File: src/rtl/fp_pkg.sv
// Shared types and helpers for the sequential FP multiplier.
// Holds FSM states, exponent bias helper and flag bit positions.
package fp_pkg;

  typedef enum logic [1:0] {
    IDLE,
    MUL,
    NORM,
    DONE
  } state_t;

  localparam int FLAG_INV = 2;
  localparam int FLAG_OVF = 1;
  localparam int FLAG_UNF = 0;

  function automatic int fp_bias(input int exp_w);
    return (1 << (exp_w - 1)) - 1;
  endfunction

endpackage

File: src/rtl/fp_mant_mul_iter.sv
// Radix-2 shift-add significand multiplier, one multiplier bit per cycle.
// Ports: start loads operands, busy while iterating, done on last step, product 2N bits.
module fp_mant_mul_iter
  import fp_pkg::*;
#(
  parameter int N = 24
) (
  input  logic           clk,
  input  logic           rst_n,
  input  logic           start,
  input  logic [N-1:0]   mcand,
  input  logic [N-1:0]   mplier,
  output logic           busy,
  output logic           done,
  output logic [2*N-1:0] product
);

  localparam int CW = $clog2(N);

  logic            r_busy;
  logic [CW-1:0]   r_cnt;
  logic [2*N-1:0]  r_mcd;
  logic [N-1:0]    r_mpl;
  logic [2*N-1:0]  r_acc;
  logic            w_last;

  assign w_last  = (r_cnt == CW'(N - 1));
  assign busy    = r_busy;
  assign done    = r_busy && w_last;
  assign product = r_acc;

  always_ff @(posedge clk or negedge rst_n) begin
    if (!rst_n) begin
      r_busy <= 1'b0;
      r_cnt  <= '0;
      r_mcd  <= '0;
      r_mpl  <= '0;
      r_acc  <= '0;
    end else if (start && !r_busy) begin
      r_busy <= 1'b1;
      r_cnt  <= '0;
      r_mcd  <= {{N{1'b0}}, mcand};
      r_mpl  <= mplier;
      r_acc  <= '0;
    end else if (r_busy) begin
      r_acc <= r_acc + (r_mpl[0] ? r_mcd : '0);
      r_mcd <= r_mcd << 1;
      r_mpl <= r_mpl >> 1;
      r_cnt <= r_cnt + CW'(1);
      if (w_last) r_busy <= 1'b0;
    end
  end

endmodule

File: src/rtl/fp_mult_seq.sv
// Sequential floating-point multiplier, flush-to-zero, fixed latency MAN_W+3.
// Ports: in_valid/in_ready/a/b in, out_valid/out_ready/result/flags out; FP_MULT_ROUND_EN selects RNE.
module fp_mult_seq
  import fp_pkg::*;
#(
  parameter int EXP_W = 8,
  parameter int MAN_W = 23
) (
  input  logic                     clk,
  input  logic                     rst_n,
  input  logic                     in_valid,
  output logic                     in_ready,
  input  logic [EXP_W+MAN_W:0]     a,
  input  logic [EXP_W+MAN_W:0]     b,
  output logic                     out_valid,
  input  logic                     out_ready,
  output logic [EXP_W+MAN_W:0]     result,
  output logic [2:0]               flags
);

  localparam int W  = 1 + EXP_W + MAN_W;
  localparam int N  = MAN_W + 1;
  localparam int PW = 2 * N;
  localparam int EW = EXP_W + 2;
  localparam logic [EW-1:0] BIAS = EW'(fp_bias(EXP_W));
  localparam logic [EW-1:0] EMAX = EW'((1 << EXP_W) - 1);

  state_t           r_state, w_next;
  logic [W-1:0]     r_a, r_b, r_result, w_res;
  logic [2:0]       r_flags, w_flg;
  logic             w_start, w_busy, w_done;
  logic [PW-1:0]    w_prod, w_norm;
  logic [EXP_W-1:0] w_ea, w_eb;
  logic             w_sign, w_pmsb, w_inc, w_carry;
  logic             w_a_nan, w_b_nan, w_a_inf, w_b_inf;
  logic             w_a_zero, w_b_zero, w_ovf, w_unf;
  logic [N-1:0]     w_mant;
  logic [N:0]       w_sum;
  logic [MAN_W-1:0] w_frac;
  logic [EW-1:0]    w_efin;

  assign w_ea   = r_a[W-2:MAN_W];
  assign w_eb   = r_b[W-2:MAN_W];
  assign w_sign = r_a[W-1] ^ r_b[W-1];

  assign w_start = (r_state == MUL) && !w_busy;

  fp_mant_mul_iter #(.N(N)) u_mul (
    .clk     (clk),
    .rst_n   (rst_n),
    .start   (w_start),
    .mcand   ({1'b1, r_a[MAN_W-1:0]}),
    .mplier  ({1'b1, r_b[MAN_W-1:0]}),
    .busy    (w_busy),
    .done    (w_done),
    .product (w_prod)
  );

  assign w_pmsb = w_prod[PW-1];
  assign w_norm = w_pmsb ? w_prod : {w_prod[PW-2:0], 1'b0};
  assign w_mant = w_norm[PW-1:N];

`ifdef FP_MULT_ROUND_EN
  logic w_g, w_r, w_s;
  assign w_g   = w_norm[N-1];
  assign w_r   = w_norm[N-2];
  assign w_s   = |w_norm[N-3:0];
  assign w_inc = w_g & (w_r | w_s | w_norm[N]);
`else
  logic w_unused;
  assign w_unused = ^w_norm[N-1:0];
  assign w_inc    = 1'b0;
`endif

  // rounding carry-out leaves 1.000..0, so the fraction is just zeros
  assign w_sum   = {1'b0, w_mant} + (N+1)'(w_inc);
  assign w_carry = w_sum[N];
  assign w_frac  = w_carry ? w_sum[N-1:1] : w_sum[MAN_W-1:0];

  assign w_efin = {2'b00, w_ea} + {2'b00, w_eb} - BIAS
                + EW'(w_pmsb) + EW'(w_carry);
  assign w_ovf  = !w_efin[EW-1] && (w_efin >= EMAX);
  assign w_unf  = w_efin[EW-1] || (w_efin == '0);

  assign w_a_nan  = (&w_ea) && (|r_a[MAN_W-1:0]);
  assign w_b_nan  = (&w_eb) && (|r_b[MAN_W-1:0]);
  assign w_a_inf  = (&w_ea) && !(|r_a[MAN_W-1:0]);
  assign w_b_inf  = (&w_eb) && !(|r_b[MAN_W-1:0]);
  assign w_a_zero = (w_ea == '0);
  assign w_b_zero = (w_eb == '0);

  always_comb begin
    w_res = {w_sign, w_efin[EXP_W-1:0], w_frac};
    w_flg = 3'b000;
    if (w_a_nan || w_b_nan || (w_a_inf && w_b_zero)
        || (w_b_inf && w_a_zero)) begin
      w_res = {1'b0, {EXP_W{1'b1}}, 1'b1, {(MAN_W-1){1'b0}}};
      w_flg[FLAG_INV] = 1'b1;
    end else if (w_a_inf || w_b_inf) begin
      w_res = {w_sign, {EXP_W{1'b1}}, {MAN_W{1'b0}}};
    end else if (w_a_zero || w_b_zero) begin
      w_res = {w_sign, {(W-1){1'b0}}};
    end else if (w_ovf) begin
      w_res = {w_sign, {EXP_W{1'b1}}, {MAN_W{1'b0}}};
      w_flg[FLAG_OVF] = 1'b1;
    end else if (w_unf) begin
      w_res = {w_sign, {(W-1){1'b0}}};
      w_flg[FLAG_UNF] = 1'b1;
    end
  end

  always_comb begin
    w_next    = r_state;
    in_ready  = 1'b0;
    out_valid = 1'b0;
    unique case (r_state)
      IDLE: begin
        in_ready = 1'b1;
        if (in_valid) w_next = MUL;
      end
      MUL:  if (w_done) w_next = NORM;
      NORM: w_next = DONE;
      DONE: begin
        out_valid = 1'b1;
        if (out_ready) w_next = IDLE;
      end
      default: w_next = IDLE;
    endcase
  end

  always_ff @(posedge clk or negedge rst_n) begin
    if (!rst_n) begin
      r_state  <= IDLE;
      r_a      <= '0;
      r_b      <= '0;
      r_result <= '0;
      r_flags  <= '0;
    end else begin
      r_state <= w_next;
      if (in_valid && in_ready) begin
        r_a <= a;
        r_b <= b;
      end
      if (r_state == NORM) begin
        r_result <= w_res;
        r_flags  <= w_flg;
      end
    end
  end

  assign result = r_result;
  assign flags  = r_flags;

endmodule
File: config.mk
export PLATFORM = asap7
export DESIGN_NAME = fp_mult_seq
export DESIGN_NICKNAME = d
export VERILOG_FILES = /design/src/rtl/fp_pkg.sv /design/src/rtl/fp_mant_mul_iter.sv /design/src/rtl/fp_mult_seq.sv
export SDC_FILE = /design/constraint.sdc
export NUM_CORES = 1
export LEC_CHECK = 0
export BUFFER_PORTS_ARGS = -buffer_cell BUFx3_ASAP7_75t_R
export CORE_MARGIN = 2
export CORE_UTILIZATION = 65
export CORNER = BC
export CTS_CLUSTER_DIAMETER = 40
export DETAILED_ROUTE_END_ITERATION = 10
export GPL_TIMING_DRIVEN = 0
export PLACE_DENSITY_LB_ADDON = 0.2
export SYNTH_ARGS = -nofsm -noshare
export SYNTH_HDL_FRONTEND = slang
export SYNTH_HIERARCHICAL = 1
export SYNTH_MINIMUM_KEEP_SIZE = 0
export SYNTH_SLANG_ARGS = --single-unit
File: constraint.sdc
# times in ps, capacitances in fF
create_clock -name clk -period 1470 [get_ports clk]
set_clock_uncertainty 15 [all_clocks]
set_input_delay 220.5 -clock clk [delete_from_list [all_inputs] [get_ports clk]]
set_output_delay 220.5 -clock clk [all_outputs]
set_load 2 [all_outputs]
==> run summary, run 1 <==
Final TNS setup = 0 ps
Vias in the first global route = 17500
Final period utilization = 0.388
Synthesis-to-layout area growth = 12.1%
Syn_area_per_cell = 0.131 um^2
Peak supply drop = 2.18 mV
Post-CTS setup buffers = 0
Clk Latency, worst-skew pair = 77 ps
GRT overflow = 0
Ratio of cells with drive above 1 in the final layout = 0.342
Router iterations before antenna repair = 4
Die height = 23.9 um
CTS H-tree depth = 1
First-pass GRT wire length = 9160 um
# setup viols final = 0
Cells after synthesis = 1958
Antenna-violating nets left = 0
Power Total = 2.40 mW
PD cells = 8320 nW/um^2
Worst-path clk slew = 13 ps
Cell area after synthesis = 257 um^2
CTS tree = built
Core ar. = 391 um^2
CTS Hold Bufs = 0
WP data arrival = 615 ps
CP Launch Type = register
Synth Warn # = 33
Min Clock Period, post-route = 571 ps
Final Max Tran Viols = 0
Min-delay worst type = register to register
Iter 0 DRT Violations = 723
Worst Tran Pin Value = 210 ps
Final Net Count = 2391
Worst slew margin = 0.343
Die X = 23.9 um
Leak = 163 nW
Port-buffer cells = 104
Crit-path max FO = 10
I/O Pins = 105
Via count = 20100
Starting Density = 0.658
CTS root buf = BUFx4
Largest net degree at the start of global routing = 88
Post_cts resized = 0
CTS buffer count = 27
Routed length per instance = 2.40 um
Clk sinks = 227
Status = finished, final reports clean
RSZ-0062 raised after global routing = false
WL final = 5970 um
Via/cell ratio = 8.09
Crit. End Element = register
Fin. Hold Viols = 0
Setup CP Type = register to register
# rows = 73
F_max = 1750 MHz
CTS max path bufs = 3
N_diodes = 0
Routability cong. = 0.606
Overall routing resource usage = 0.123
Die area = 570 um^2
Drt drc = 0
Worst Path Required = 1515 ps
Post-DP HPWL = 4540 um
Max Cap Violations = 0
## area by class of cell
type                            instances  area [um^2]
Multi-Input combinational cell       1365          148
Fill cell                            2065          103
Sequential cell                       227         86.1
Buffer                                184         14.5
Tie cell                              229         10.0
Timing Repair Buffer                  106         9.77
Inverter                              180         7.87
Clock buffer                           42         6.65
Tap cell                              146         4.26
Clock inverter                          4        0.583
## layer usage
layer	share of wire	wire length (um)	vias up	track usage
M1	-	-	7265	-
M2	0.33	1940	11000	0.287
M3	0.50	2960	1684	0.255
M4	0.15	907	148	0.0347
M5	0.026	153	2	0.0200
M6	0	0	0	0
M7	0	0	-	0
## power breakdown
part | switching (mW) | internal, mW
logic | 0.840 | 0.855
registers | 0.0860 | 0.412
clock network | 0.0867 | 0.117
## layout by cell type, fill, tap and decap left out, types with 4 or more instances in the layout
cell / instances
AO221x1: 13
NOR2x1: 147
AND3x1: 64
AO31x2: 6
INVx1: 180
OR2x2: 60
BUFx6f: 5
NOR3x1: 6
BUFx3: 115
AND2x2: 55
XOR2x2: 26
AO22x1: 10
MAJx2: 36
OA211x2: 66
BUFx2: 168
OA21x2: 63
XNOR2x1: 7
AO33x2: 10
AO211x2: 7
BUFx12: 4
OR3x1: 83
OR4x1: 36
OA31x2: 6
AO21x1: 192
BUFx4f: 4
NAND2x1: 89
BUFx8: 28
AND4x1: 45
TIEHIx1: 229
XNOR2x2: 110
OR5x1: 20
AOI211x1: 4
AO32x1: 37
AND5x1: 7
AOI21x1: 76
OAI21x1: 55
DFFASRHQNx1: 227
OA22x2: 12
## critical path: stages, from the launching register on
cell,delay [ps]
DFFASRHQNx1,43
BUFx6f,17
BUFx12f,15
BUFx3,22
BUFx3,29
BUFx4f,25
BUFx3,24
BUFx3,27
BUFx2,33
OR3x1,28
INVx1,11
FAx1,24
AO21x1,21
OR3x1,25
OA211x2,34
OAI21x1,14
AO31x2,24
AO221x1,29
AO21x1,25
AO221x1,25
XNOR2x2,26
OAI21x1,9
## path summary, 6_finish.rpt
kind	to	start	slack, ps	depth (start not counted)
min in group asynchronous	result[8]$_DFFE_PN0P_	rst_n	134	1
setup / recovery	u_mul/product[46]$_DFFE_PN0P_	u_mul/r_mpl[0]$_DFFE_PN0P_	899	21
max in group asynchronous	u_mul/product[2]$_DFFE_PN0P_	rst_n	1118	3
hold reg to reg	u_mul/r_mpl[18]$_DFFE_PN0P_	u_mul/r_mpl[19]$_DFFE_PN0P_	20	1
setup reg to reg	u_mul/product[46]$_DFFE_PN0P_	u_mul/r_mpl[0]$_DFFE_PN0P_	899	21
hold / removal	u_mul/r_mpl[18]$_DFFE_PN0P_	u_mul/r_mpl[19]$_DFFE_PN0P_	20	1
## flip-flops by register name, indices dropped and copies added, names as in the netlist
signal,cells
r_state,2
u_mul/product,48
r_a,32
result,32
u_mul/r_mpl,24
u_mul/busy,1
r_b,32
flags,3
u_mul/r_cnt,5
u_mul/r_mcd,48
## per-stage QoR
stage	util	cells	setup WS (ps)	hold WS (ps)	cell area, um^2
after CTS	0.737	2483	911	19.9	288
final	0.737	2483	899	20.3	288
after detailed placement	0.719	2437	915	22.4	281
after global routing	0.737	2483	892	21.0	288
after global placement	0.717	2435	917	22.1	280
after floorplan	-	2185	975	21.6	267
(Power assumes the default switching activity.)
==> run 2: changes to the inputs <==
--- a/config.mk
+++ b/config.mk
@@ -7,7 +7,7 @@
 export LEC_CHECK = 0
 export BUFFER_PORTS_ARGS = -buffer_cell BUFx3_ASAP7_75t_R
 export CORE_MARGIN = 2
-export CORE_UTILIZATION = 65
+export CORE_UTILIZATION = 56
 export CORNER = BC
 export CTS_CLUSTER_DIAMETER = 40
 export DETAILED_ROUTE_END_ITERATION = 10
==> constraint.sdc (replaced) <==
# times in ps, capacitances in fF
create_clock -name clk -period 462 [get_ports clk]
set_clock_uncertainty 15 [all_clocks]
set_input_delay 69.3 -clock clk [delete_from_list [all_inputs] [get_ports clk]]
set_output_delay 69.3 -clock clk [all_outputs]
set_load 2 [all_outputs]
==> run summary, run 2 (synthesized netlist as in run 1, its figures left out) <==
Final period utilization = 0.965
Iter 0 DRT Violations = 544
Core ar. = 449 um^2
Overall routing resource usage = 0.110
GRT overflow = 0
# setup viols final = 0
Leak = 166 nW
Via count = 20300
Ratio of cells with drive above 1 in the final layout = 0.355
Starting Density = 0.572
Largest net degree at the start of global routing = 87
Multi-input gate area = 148 um^2
Clock Power Share = 0.080
Psw = 3.24 mW
CP Launch Type = register
Post-Layout Cell Count = 2540
Fin. Hold Viols = 0
WL final = 6150 um
Final WS setup = 16.0 ps
Pre-CTS WS = -47.1 ps
Worst-path clk slew = 13 ps
Worst slew margin = 0.351
Synthesis-to-layout area growth = 14.0%
Die height = 25.4 um
Gate power share = 0.712
Clk sinks = 227
Final instance area = 293 um^2
CTS tree = built
Crit-path max FO = 46
WP data arrival = 477 ps
Final Net Count = 2448
First-pass GRT wire length = 9400 um
# rows = 78
N_diodes = 0
Worst Path Required = 493 ps
Switching share of power = 0.425
Leading cell types in the layout, fill and taps excluded = BUFx2 (229), TIEHIx1 (229), DFFASRHQNx1 (227)
CTS buffer count = 15
Die area = 646 um^2
I/O Pins = 105
Status = finished, final reports clean
FILL cells = 2349
Final Util = 0.652
Slowest cell delay on critical path = 44 ps
Sequential cell area = 86.1 um^2
Setup CP Type = register to register
Critical Path, Cell by Cell = BUFx6f, BUFx12f, BUFx6f, BUFx12f, OR3x1, INVx1, FAx1, AO21x1, OR3x1, OA211x2, OA21x2, OA31x2, OA21x2, OA21x2, OA21x2, XOR2x2, OAI22x1
Max Cap Violations = 0
Antenna-violating nets left = 0
Peak supply drop = 8.84 mV
CP max stage cell = DFFASRHQNx1
Pint = 4.38 mW
Routed length per instance = 2.42 um
Via/cell ratio = 8.00
Min Clock Period, post-route = 446 ps
F_max = 2240 MHz
Routability cong. = 0.601
Port-buffer cells = 104
PD cells = 26000 nW/um^2
Top delay family on crit path = compound AO/OA/AOI/OAI gates
CTS max path bufs = 3
Placed Area = 282 um^2
Min-delay worst type = input port to register
RSZ-0062 raised after global routing = false
Post-DP HPWL = 4650 um
Die X = 25.4 um
Power Total = 7.61 mW
CTS root buf = BUFx8
Critical path buffer and inverter count = 5
Worst Tran Pin Value = 208 ps
Reg power frac = 0.208
Final Max Tran Viols = 0
Router iterations before antenna repair = 4
Placed instance count = 2448
Clk Latency, worst-skew pair = 65 ps
Crit. End Element = register
Vias in the first global route = 17700
Critical Path Most Common Cell = OA21x2
CTS H-tree depth = 1
Drt drc = 0
## run 2: cell types whose count changed in the layout (fill, tap and decap cells not counted), moves of 2 or more
cell / before / now
BUFx2: 168 / 229
BUFx8: 28 / 4
BUFx16f: 2 / 15
BUFx4: 3 / 0
BUFx12: 4 / 2
INVx3: 2 / 0
## run 2: path summary, 6_finish.rpt
| kind | startpoint | endpoint | slack (ps) | cells after the start |
|---|---|---|---|---|
| setup / recovery | u_mul/r_mpl[0]$_DFFE_PN0P_ | u_mul/product[44]$_DFFE_PN0P_ | 16 | 17 |
| hold / removal | out_ready | r_state[0]$_DFFE_PN0P_ | 7 | 3 |
| setup reg to reg | u_mul/r_mpl[0]$_DFFE_PN0P_ | u_mul/product[44]$_DFFE_PN0P_ | 16 | 17 |
| hold reg to reg | u_mul/r_mpl[15]$_DFFE_PN0P_ | u_mul/r_mpl[14]$_DFFE_PN0P_ | 19 | 1 |
| max in group asynchronous | rst_n | r_b[26]$_DFFE_PN0P_ | 313 | 4 |
| min in group asynchronous | rst_n | u_mul/product[18]$_DFFE_PN0P_ | 13 | 3 |
## run 2: what timing repair did
item | 4_1_cts | 5_1_grt
gates cloned | 0 | 0
gates resized for setup | 1 | 0
setup endpoints to repair | 12 | 7
hold buffers | 67 | 0
hold endpoints to repair | 70 | 0
setup buffers | 5 | 0
pin swaps | 6 | 0
## run 2: final cells by class
type / instances / share of cell area
clock inverter: 4 / 0.00334
buffer: 180 / 0.0491
clock buffer: 20 / 0.0176
tap: 156 / 0.0155
multi-input combinational: 1365 / 0.507
sequential: 227 / 0.294
inverter: 180 / 0.0269
timing repair buffer: 179 / 0.0526
tie: 229 / 0.0342
## run 2: worst min-delay path, cell delays in order
cell and delay (ps):
BUFx2 10, BUFx3 12, AOI22x1 6
## run 2: routing by layer
| metal | track usage | wire [um] |
|---|---|---|
| M7 | 0 | 0 |
| M6 | 0 | 0 |
| M5 | 0.0152 | 125 |
| M4 | 0.0248 | 728 |
| M3 | 0.231 | 3070 |
| M2 | 0.264 | 2220 |
## run 2: through the flow
stage          TNS [ps]  hold WS, ps
6_report              0         6.64
3_3_place_gp       -296         22.1
3_5_place_dp       -329         22.8
2_1_floorplan         0         21.6
5_1_grt               0         3.07
4_1_cts               0         1.82
## run 2: power by group through the flow
stage	Clock, mW	Sequential [mW]	Combinational (mW)
finish	0.608	1.58	5.42
CTS	0.613	1.58	5.39
global route	0.634	1.60	5.61
global placement	0	1.60	5.29
detailed placement	0	1.60	5.36
floorplan	0	1.56	4.73
==> run 3: changes to the inputs <==
--- a/config.mk
+++ b/config.mk
@@ -7,12 +7,13 @@
 export LEC_CHECK = 0
 export BUFFER_PORTS_ARGS = -buffer_cell BUFx3_ASAP7_75t_R
 export CORE_MARGIN = 2
-export CORE_UTILIZATION = 56
+export CORE_UTILIZATION = 54
 export CORNER = BC
 export CTS_CLUSTER_DIAMETER = 40
 export DETAILED_ROUTE_END_ITERATION = 10
 export GPL_TIMING_DRIVEN = 0
-export PLACE_DENSITY_LB_ADDON = 0.2
+export MAX_ROUTING_LAYER = M5
+export PLACE_DENSITY = 0.78
 export SYNTH_ARGS = -nofsm -noshare
 export SYNTH_HDL_FRONTEND = slang
 export SYNTH_HIERARCHICAL = 1
==> run summary, run 3 (synthesized netlist as in run 1, its figures left out) <==
Overall routing resource usage = 0.137
Crit path capture = u_mul/product[46]$_DFFE_PN0P_
CTS root buf = BUFx8
Status = finished, final reports clean
GRT overflow = 0
Ratio of cells with drive above 1 in the final layout = 0.354
Final Max Tran Viols = 0
M2 WL = 2190 um
CP startpoint = u_mul/r_mpl[0]$_DFFE_PN0P_
CTS tree = built
Post-DP HPWL = 4630 um
Placed Area = 282 um^2
Worst-path clk slew = 18 ps
Detail Route M4 WL = 672 um
PD cells = 26000 nW/um^2
Min Clock Period, post-route = 442 ps
I/O Pins = 105
DR WL M3 = 3100 um
Synthesis-to-layout area growth = 13.7%
Critical path buffer and inverter count = 5
Worst slew margin = 0.353
Slowest cell delay on critical path = 44 ps
Max Cap Violations = 0
Crit. End Element = register
Clk sinks = 227
Antenna-violating nets left = 0
CTS H-tree depth = 1
CTS max path bufs = 3
Router iterations before antenna repair = 5
Leading cell types in the layout, fill and taps excluded = TIEHIx1 (229), DFFASRHQNx1 (227), BUFx2 (226)
Top delay family on crit path = compound AO/OA/AOI/OAI gates
Core ar. = 469 um^2
Min-delay worst type = input port to async pin
Vias in the first global route = 17800
Die height = 25.8 um
Setup CP Type = register to register
R2r setup slk = 20 ps
# setup viols final = 0
Crit-path max FO = 46
Die X = 25.8 um
Drt drc = 0
FILL cells = 2457
Final Net Count = 2443
Largest net degree at the start of global routing = 86
RSZ-0062 raised after global routing = false
CTS buffer count = 14
R2r endpoint = u_mul/product[46]$_DFFE_PN0P_
CP max stage cell = DFFASRHQNx1
R2R Path Start = u_mul/r_mpl[0]$_DFFE_PN0P_
Worst-case reg-to-reg path depth = 17
Iter 0 DRT Violations = 617
Via count = 20100
F_max = 2260 MHz
Worst Path Required = 497 ps
CP Launch Type = register
Fin. Hold Viols = 0
Port-buffer cells = 104
Critical Path, Cell by Cell = BUFx6f, BUFx12f, BUFx6f, BUFx12f, OR3x1, INVx1, FAx1, AO21x1, OR3x1, OA211x2, OAI21x1, AO31x2, AO221x1, AO21x2, AO221x1, XNOR2x2, OAI21x1
Most common cell after layout, fill and taps aside = TIEHIx1
# rows = 80
Starting Density = 0.548
Routed length per instance = 2.39 um
Peak supply drop = 8.30 mV
Via/cell ratio = 7.90
Crit path depth = 17
Leak = 166 nW
Routability cong. = 0.672
WP data arrival = 477 ps
N_diodes = 0
Final instance area = 292 um^2
Worst Tran Pin Value = 207 ps
Worst Hold Slack = 6.05 ps
Clk Latency, worst-skew pair = 67 ps
WL final = 6070 um
First-pass GRT wire length = 9400 um
Final period utilization = 0.957
Die area = 666 um^2
==> run 3: layout make-up <==
type,instances,area (um^2),share of cell area
Inverter,180,7.87,0.0270
Timing Repair Buffer,175,15.1,0.0517
Tap cell,160,4.67,0.0160
Tie cell,229,10.0,0.0343
Clock inverter,6,0.773,0.00265
Sequential cell,227,86.1,0.295
Multi-Input combinational cell,1365,148,0.508
Clock buffer,18,4.83,0.0165
Buffer,180,14.4,0.0492
==> run 3: per-layer routing <==
| metal | GRT usage | share of wire |
|---|---|---|
| M7 | - | 0 |
| M6 | - | 0 |
| M5 | 0.0127 | 0.017 |
| M4 | 0.0210 | 0.11 |
| M3 | 0.226 | 0.51 |
| M2 | 0.250 | 0.36 |
==> run 3: worst min path at each step <==
stage / cells after the start / start / to / slack (ps)
after floorplan: 1 / u_mul/r_mpl[1]$_DFFE_PN0P_ / u_mul/r_mpl[0]$_DFFE_PN0P_ / 22
after global placement: 1 / u_mul/r_mpl[19]$_DFFE_PN0P_ / u_mul/r_mpl[18]$_DFFE_PN0P_ / 22
after detailed placement: 1 / u_mul/r_mpl[14]$_DFFE_PN0P_ / u_mul/r_mpl[13]$_DFFE_PN0P_ / 23
after CTS: 3 / out_ready / r_state[0]$_DFFE_PN0P_ / 3
after global routing: 3 / out_ready / r_state[0]$_DFFE_PN0P_ / 3
final: 2 / rst_n / result[6]$_DFFE_PN0P_ / 6
==> run 3: worst register-to-register path: cells and delay by family (launching register included) <==
family          cells  stage delay (ps)
fa+ha+maj           1               23
compound gates      8              178
simple gates        2               54
xor+xnor            1               26
flops               1               44
buf+inv             5               86
==> run 3: through the flow <==
step / utilization / setup WS (ps) / setup TNS, ps / std cells / power, mW
after global placement: 0.599 / -42.6 / -286 / 2449 / 6.89
after detailed placement: 0.601 / -42.4 / -288 / 2452 / 6.95
after global routing: 0.623 / 10.6 / 0 / 2540 / 7.81
after CTS: 0.623 / 5.33 / 0 / 2541 / 7.55
final: 0.623 / 19.7 / 0 / 2540 / 7.58
after floorplan: - / 1.79 / 0 / 2185 / 6.29
==> run 3: timing repair <==
action / in CTS / in global routing
resized for setup: 1 / 0
endpoints found under the setup margin: 12 / 6
setup buffers: 3 / 0
hold buffers: 65 / 0
pin swaps: 4 / 0
hold endpoints to repair: 65 / 0
==> run 3: where the power goes <==
part / leakage [nW] / internal (mW) / switching, mW
sequential: 26.3 / 1.31 / 0.275
clock: 5.25 / 0.303 / 0.281
combinational: 134 / 2.74 / 2.67
total: 166 / 4.35 / 3.23
